File: config.mk
export PLATFORM = asap7
export DESIGN_NAME = bimodal_btb
export DESIGN_NICKNAME = d
export VERILOG_FILES = /design/src/rtl/bimodal_btb.sv
export SDC_FILE = /design/constraint.sdc
export NUM_CORES = 2
export LEC_CHECK = 0
export BUFFER_PORTS_ARGS = -buffer_cell BUFx2_ASAP7_75t_R
export CAP_MARGIN = 10
export CELL_PAD_IN_SITES_DETAIL_PLACEMENT = 1
export CELL_PAD_IN_SITES_GLOBAL_PLACEMENT = 1
export CORE_MARGIN = 1.2
export CORE_UTILIZATION = 30
export CORNER = WC
export DETAILED_ROUTE_END_ITERATION = 8
export GPL_TIMING_DRIVEN = 1
export PLACE_DENSITY = 0.56
export SETUP_SLACK_MARGIN = 10.0
export SLEW_MARGIN = 20
export SYNTH_ARGS = -nofsm -noshare
export SYNTH_HDL_FRONTEND = slang
export SYNTH_SLANG_ARGS = --single-unit
export TNS_END_PERCENT = 5
File: constraint.sdc
# times in ps, capacitances in fF
create_clock -name clock -period 900 [get_ports clock]
set_input_delay 90 -clock clock [delete_from_list [all_inputs] [get_ports clock]]
set_output_delay 90 -clock clock [all_outputs]
set_load 2 [all_outputs]
File: src/rtl/bimodal_btb.sv
// Direct-mapped branch target buffer with 2-bit saturating direction counters.
// Define BP_GSHARE_EN to XOR a global history register into the table index.
module bimodal_btb #(
    parameter int FETCH_W  = 3,
    parameter int UPD_W    = 2,
    parameter int DEPTH    = 16,
    parameter int TAG_BITS = 8,
    parameter int XLEN     = 32,
    localparam int IDX_BITS  = $clog2(DEPTH),
    localparam int LANE_BITS = (FETCH_W > 1) ? $clog2(FETCH_W) : 1
) (
    input  logic                          clock,
    input  logic                          reset,
    input  logic [FETCH_W-1:0]            fetch_EN,
    input  logic [FETCH_W-1:0][XLEN-1:0]  fetch_pc,
    output logic [FETCH_W-1:0]            predict_direction,
    output logic [FETCH_W-1:0][XLEN-1:0]  predict_pc,
    output logic                          taken_any,
    output logic [LANE_BITS-1:0]          taken_idx,
    input  logic [UPD_W-1:0]              update_EN,
    input  logic [UPD_W-1:0][XLEN-1:0]    update_pc,
    input  logic [UPD_W-1:0]              update_direction,
    input  logic [UPD_W-1:0][XLEN-1:0]    update_target,
    input  logic                          flush_EN
);

    logic                valid_q  [DEPTH];
    logic [TAG_BITS-1:0] tag_q    [DEPTH];
    logic [1:0]          ctr_q    [DEPTH];
    logic [XLEN-1:0]     target_q [DEPTH];

    logic [IDX_BITS-1:0] hist;

`ifdef BP_GSHARE_EN
    logic [IDX_BITS-1:0] ghr_q, ghr_d;

    assign hist = ghr_q;

    // History shifts once per enabled port, lowest port first.
    always_comb begin
        ghr_d = ghr_q;
        for (int p = 0; p < UPD_W; p++) begin
            if (update_EN[p]) ghr_d = {ghr_d[IDX_BITS-2:0], update_direction[p]};
        end
    end

    always_ff @(posedge clock or negedge reset) begin
        if (!reset)        ghr_q <= '0;
        else if (flush_EN) ghr_q <= '0;
        else               ghr_q <= ghr_d;
    end
`else
    assign hist = '0;
`endif

    logic [FETCH_W-1:0][IDX_BITS-1:0] f_idx;
    logic [FETCH_W-1:0]               f_hit;

    always_comb begin
        for (int i = 0; i < FETCH_W; i++) begin
            f_idx[i] = fetch_pc[i][IDX_BITS+1:2] ^ hist;
            f_hit[i] = valid_q[f_idx[i]] &&
                       (tag_q[f_idx[i]] == fetch_pc[i][TAG_BITS+IDX_BITS+1:IDX_BITS+2]);
            predict_direction[i] = fetch_EN[i] && f_hit[i] && ctr_q[f_idx[i]][1];
            predict_pc[i] = predict_direction[i] ? target_q[f_idx[i]]
                                                 : fetch_pc[i] + XLEN'(4);
        end
    end

    always_comb begin
        taken_any = 1'b0;
        taken_idx = '0;
        for (int i = FETCH_W - 1; i >= 0; i--) begin
            if (predict_direction[i]) begin
                taken_any = 1'b1;
                taken_idx = LANE_BITS'(i);
            end
        end
    end

    logic [UPD_W-1:0][IDX_BITS-1:0] u_idx;
    logic [UPD_W-1:0][TAG_BITS-1:0] u_tag;
    logic [UPD_W-1:0]               u_hit;
    logic [UPD_W-1:0]               u_win;

    always_comb begin
        for (int p = 0; p < UPD_W; p++) begin
            u_idx[p] = update_pc[p][IDX_BITS+1:2] ^ hist;
            u_tag[p] = update_pc[p][TAG_BITS+IDX_BITS+1:IDX_BITS+2];
            u_hit[p] = valid_q[u_idx[p]] && (tag_q[u_idx[p]] == u_tag[p]);
        end
        // A port is dropped when any higher enabled port targets the same index.
        for (int p = 0; p < UPD_W; p++) begin
            u_win[p] = update_EN[p];
            for (int q = p + 1; q < UPD_W; q++) begin
                if (update_EN[q] && (u_idx[q] == u_idx[p])) u_win[p] = 1'b0;
            end
        end
    end

    logic unused_pc_bits;
    assign unused_pc_bits = ^update_pc;

    always_ff @(posedge clock or negedge reset) begin
        if (!reset) begin
            for (int d = 0; d < DEPTH; d++) begin
                valid_q[d]  <= 1'b0;
                tag_q[d]    <= '0;
                ctr_q[d]    <= 2'b01;
                target_q[d] <= '0;
            end
        end else if (flush_EN) begin
            for (int d = 0; d < DEPTH; d++) valid_q[d] <= 1'b0;
        end else begin
            for (int p = 0; p < UPD_W; p++) begin
                if (u_win[p]) begin
                    if (u_hit[p]) begin
                        if (update_direction[p]) begin
                            if (ctr_q[u_idx[p]] != 2'b11)
                                ctr_q[u_idx[p]] <= ctr_q[u_idx[p]] + 2'd1;
                            target_q[u_idx[p]] <= update_target[p];
                        end else if (ctr_q[u_idx[p]] != 2'b00) begin
                            ctr_q[u_idx[p]] <= ctr_q[u_idx[p]] - 2'd1;
                        end
                    end else if (update_direction[p]) begin
                        valid_q[u_idx[p]]  <= 1'b1;
                        tag_q[u_idx[p]]    <= u_tag[p];
                        ctr_q[u_idx[p]]    <= 2'b10;
                        target_q[u_idx[p]] <= update_target[p];
                    end
                end
            end
        end
    end

endmodule

==> metrics <==
status complete, but fails checks; violated checks negative setup slack; CP Max Fanout 6; fraction of layout cells with a size suffix above 1 a little under two fifths; worst-skew pair later-pin latency between 100 and 150 ps; RSZ-0062 raised after global routing true; first-pass GRT wire length roughly 65000 µm; Arrival @ worst endpoint 903 ps; Pwr Total 3050 µW; Crit-path slowest cell OR5x2; worst r2r path cells 14; CP bufs+invs 3; initial core utilization between 30 and 40%; DRC 0; Peak Freq about 1000 MHz; Num CTS Buffers 49; critical path depth 12; Hold Fails Final Rpt 0; critical path class flop to primary output; DR vias 95.0k; #FFs+latches synth 688; Layout Nets around 8.2k; Worst R2R End tag_q[108]; clock sinks a little under 700; RD Place Congestion between 0.6 and 0.7; Max-slew headroom roughly an eighth; Worst setup EP type primary output; setup ws final -93.2 ps; Max Slew Vio Count 0; Setup crit end predict_pc[70]; Most common cell on crit path BUFx6f; Vias/cell 11.0; FF-to-FF setup slack just under 20 ps; delay-heaviest family, CP simple AND/OR/NAND/NOR gates; io pins between 300 and 400; Post-Syn Instances roughly 7.2k; initial drt markers between 2k and 3k; chip width about 58 µm; commonest cells after routing, fill and taps aside AO21x1 (749), DFFASRHQNx1 (688), TIEHIx1 (688); final critical path time including I/O delays and setup 993 ps; commonest non-fill, non-tap cell in the layout AO21x1; routed wl M4 around 8200 µm; final setup violation count 96; Netlist cell types 52; final wirelength 50900 µm; per-cell routed wire length about 5.9 µm; crit path cell chain INVx2, AO21x1, AO222x2, OA211x2, NOR2x1, XNOR2x2, OR4x1, OR5x2, BUFx6f, OR3x1, OA21x2, BUFx6f; Slew @ Worst Pin roughly 280 ps; Finished Core Util 33.4%; CTS tree done; number of global-route vias before repair around 77k; post-DP HPWL between 30000 and 40000 µm; slowest cell delay on critical path 122 ps; Startpoint Class flop; max-cap check violation count 0; root buf cell BUFx16f; buffers added on ports between 200 and 300; DIE AREA 0.00338 mm²; Initial DRT Pass Iterations 6; maximum vdd drop around 0.0018 V; Rows roughly 210; Antenna Nets Post-Route 0; WL M2 16300 µm; LEAKAGE about 11 µW; sequential area share after synthesis 28.0%; reg2reg start tag_q[20]; Reg clk slew, reported paths 22 ps; CTS H-tree lvls 2; synth warn 1; worst clock skew roughly 15 ps; gr usage total 17.2%; Pwr Density 2960 mW/mm²; synthesized cell area around 930 µm²; M3 routed WL about 23000 µm; clock buffer depth 3; hold crit path type primary input to flop; n_diodes 0; grt ovf 0; Worst EP required slightly above 800 ps; largest net degree at the start of global routing 84; area grow syn2layout 10.4%; core box area slightly above 0.003 mm²; die height between 50 and 60 µm; period utilisation layout 110%; Syn Area/Cell between 0.1 and 0.15 µm²; Setup crit start tag_q[1]; setup TNS -4394 ps
## power by group
group	internal, µW	switching, µW
Sequential	845	224
Combinational	578	585
Clock	490	317
## kinds of logic after synthesis
group                      count (synthesis)  share of synthesized area [%]
and+or+nand+nor                         1664                           16.0
DFF                                      688                           28.0
AOI/OAI and AO/OA                       3373                           44.4
xor gates and xnor gates                 118                           2.03
adders and majority gates                  1                         0.0141
other                                      1                        0.00469
buffers and inverters                   1402                           9.59
## state kept, by name, indices dropped and copies added, names as in the netlist
register,count
ctr_q,32
tag_q,128
target_q,512
valid_q,16
## worst min path at each step
stage | endpoint | slack, ps | start | cells after the start
global placement | target_q[362] | 92 | target_q[362] | 1
floorplan | ctr_q[0] | 47 | reset | 0
detailed placement | target_q[362] | 92 | target_q[362] | 1
global route | target_q[50] | 12 | update_target[18] | 3
finish | target_q[88] | 26 | update_target[24] | 3
CTS | target_q[501] | 2 | update_target[53] | 3
## worst register-to-register path, stage by stage (launching register included)
cell and delay [ps]:
DFFASRHQNx1 119, BUFx6f 49, BUFx2 49, NAND2x1 19, OA211x2 62, OA21x2 39, OR4x1 64, AO221x1 60
OR3x1 55, OR4x2 91, BUFx6f 47, NAND2x1 58, AO21x1 38, BUFx2 50, OA21x2 45
## repair_timing
action / in CTS / in global routing
pin swaps: 24 / 15
endpoints found under the hold margin: 42 / 0
setup endpoints to repair: 101 / 108
gates cloned: 0 / 2
resized for setup: 68 / 81
setup buffers: 29 / 27
hold buffers: 10 / 0
## stage by stage
stage | worst slack (ps) | area (µm²) | hold WS [ps] | std cells
global placement | -38.5 | 986 | 91.5 | 8487
floorplan | 71.4 | 962 | 47.2 | 7934
finish | -93.2 | 1030 | 25.8 | 8660
global route | -93.6 | 1030 | 12.4 | 8660
CTS | -88.8 | 1020 | 2.21 | 8619
detailed placement | -42.9 | 987 | 92.1 | 8492
## cells in the mapped netlist, drive strengths merged
cell type / number / share of area, %
AND2: 618 / 5.8
AND3: 111 / 1.0
AND4: 32 / 0.35
AND5: 16 / 0.22
AO21: 753 / 7.1
AO211: 3 / 0.075
AO22: 310 / 4.4
AO221: 72 / 1.1
AO222: 17 / 0.32
AO31: 1 / 0.025
AO32: 328 / 4.1
AOI21: 142 / 1.8
AOI211: 59 / 1.1
AOI22: 223 / 3.5
AOI221: 13 / 0.28
BUF: 894 / 7.2
DFFASRHQN: 688 / 28
INV: 508 / 2.4
MAJ: 1 / 0.014
NAND2: 486 / 4.6
NAND3: 6 / 0.10
NOR2: 134 / 1.3
NOR3: 10 / 0.17
OA21: 239 / 2.6
OA211: 457 / 5.7
OA22: 179 / 2.8
OA221: 3 / 0.075
OA222: 231 / 4.3
OA31: 3 / 0.070
OA33: 17 / 0.27
OAI21: 95 / 1.2
OAI22: 228 / 3.6
OR2: 74 / 0.69
OR3: 149 / 1.4
OR4: 23 / 0.25
OR5: 5 / 0.063
TIEHI: 1 / 0.0047
XNOR2: 84 / 1.4
XOR2: 34 / 0.59
## metal layers
layer | track usage (%) | share of wire (%) | vias up
M7 | 0.547 | 0.38 | -
M6 | 0.222 | 0.17 | 22
M5 | 6.22 | 6.0 | 65
M4 | 8.54 | 16 | 1353
M3 | 33.1 | 45 | 10463
M2 | 36.0 | 32 | 54998
M1 | - | - | 28115
## layout make-up
cell class,count,area [µm²]
clock inverters,15,2.30
inverters,508,22.9
multi-input cells,5156,583
repair buffers,915,87.0
tie cells,688,30.1
flip-flops and latches,688,261
fillers,17286,2050
clock buffers,73,24.7
well taps,617,18.0
Note: power is estimated with default switching activity, not from simulation.
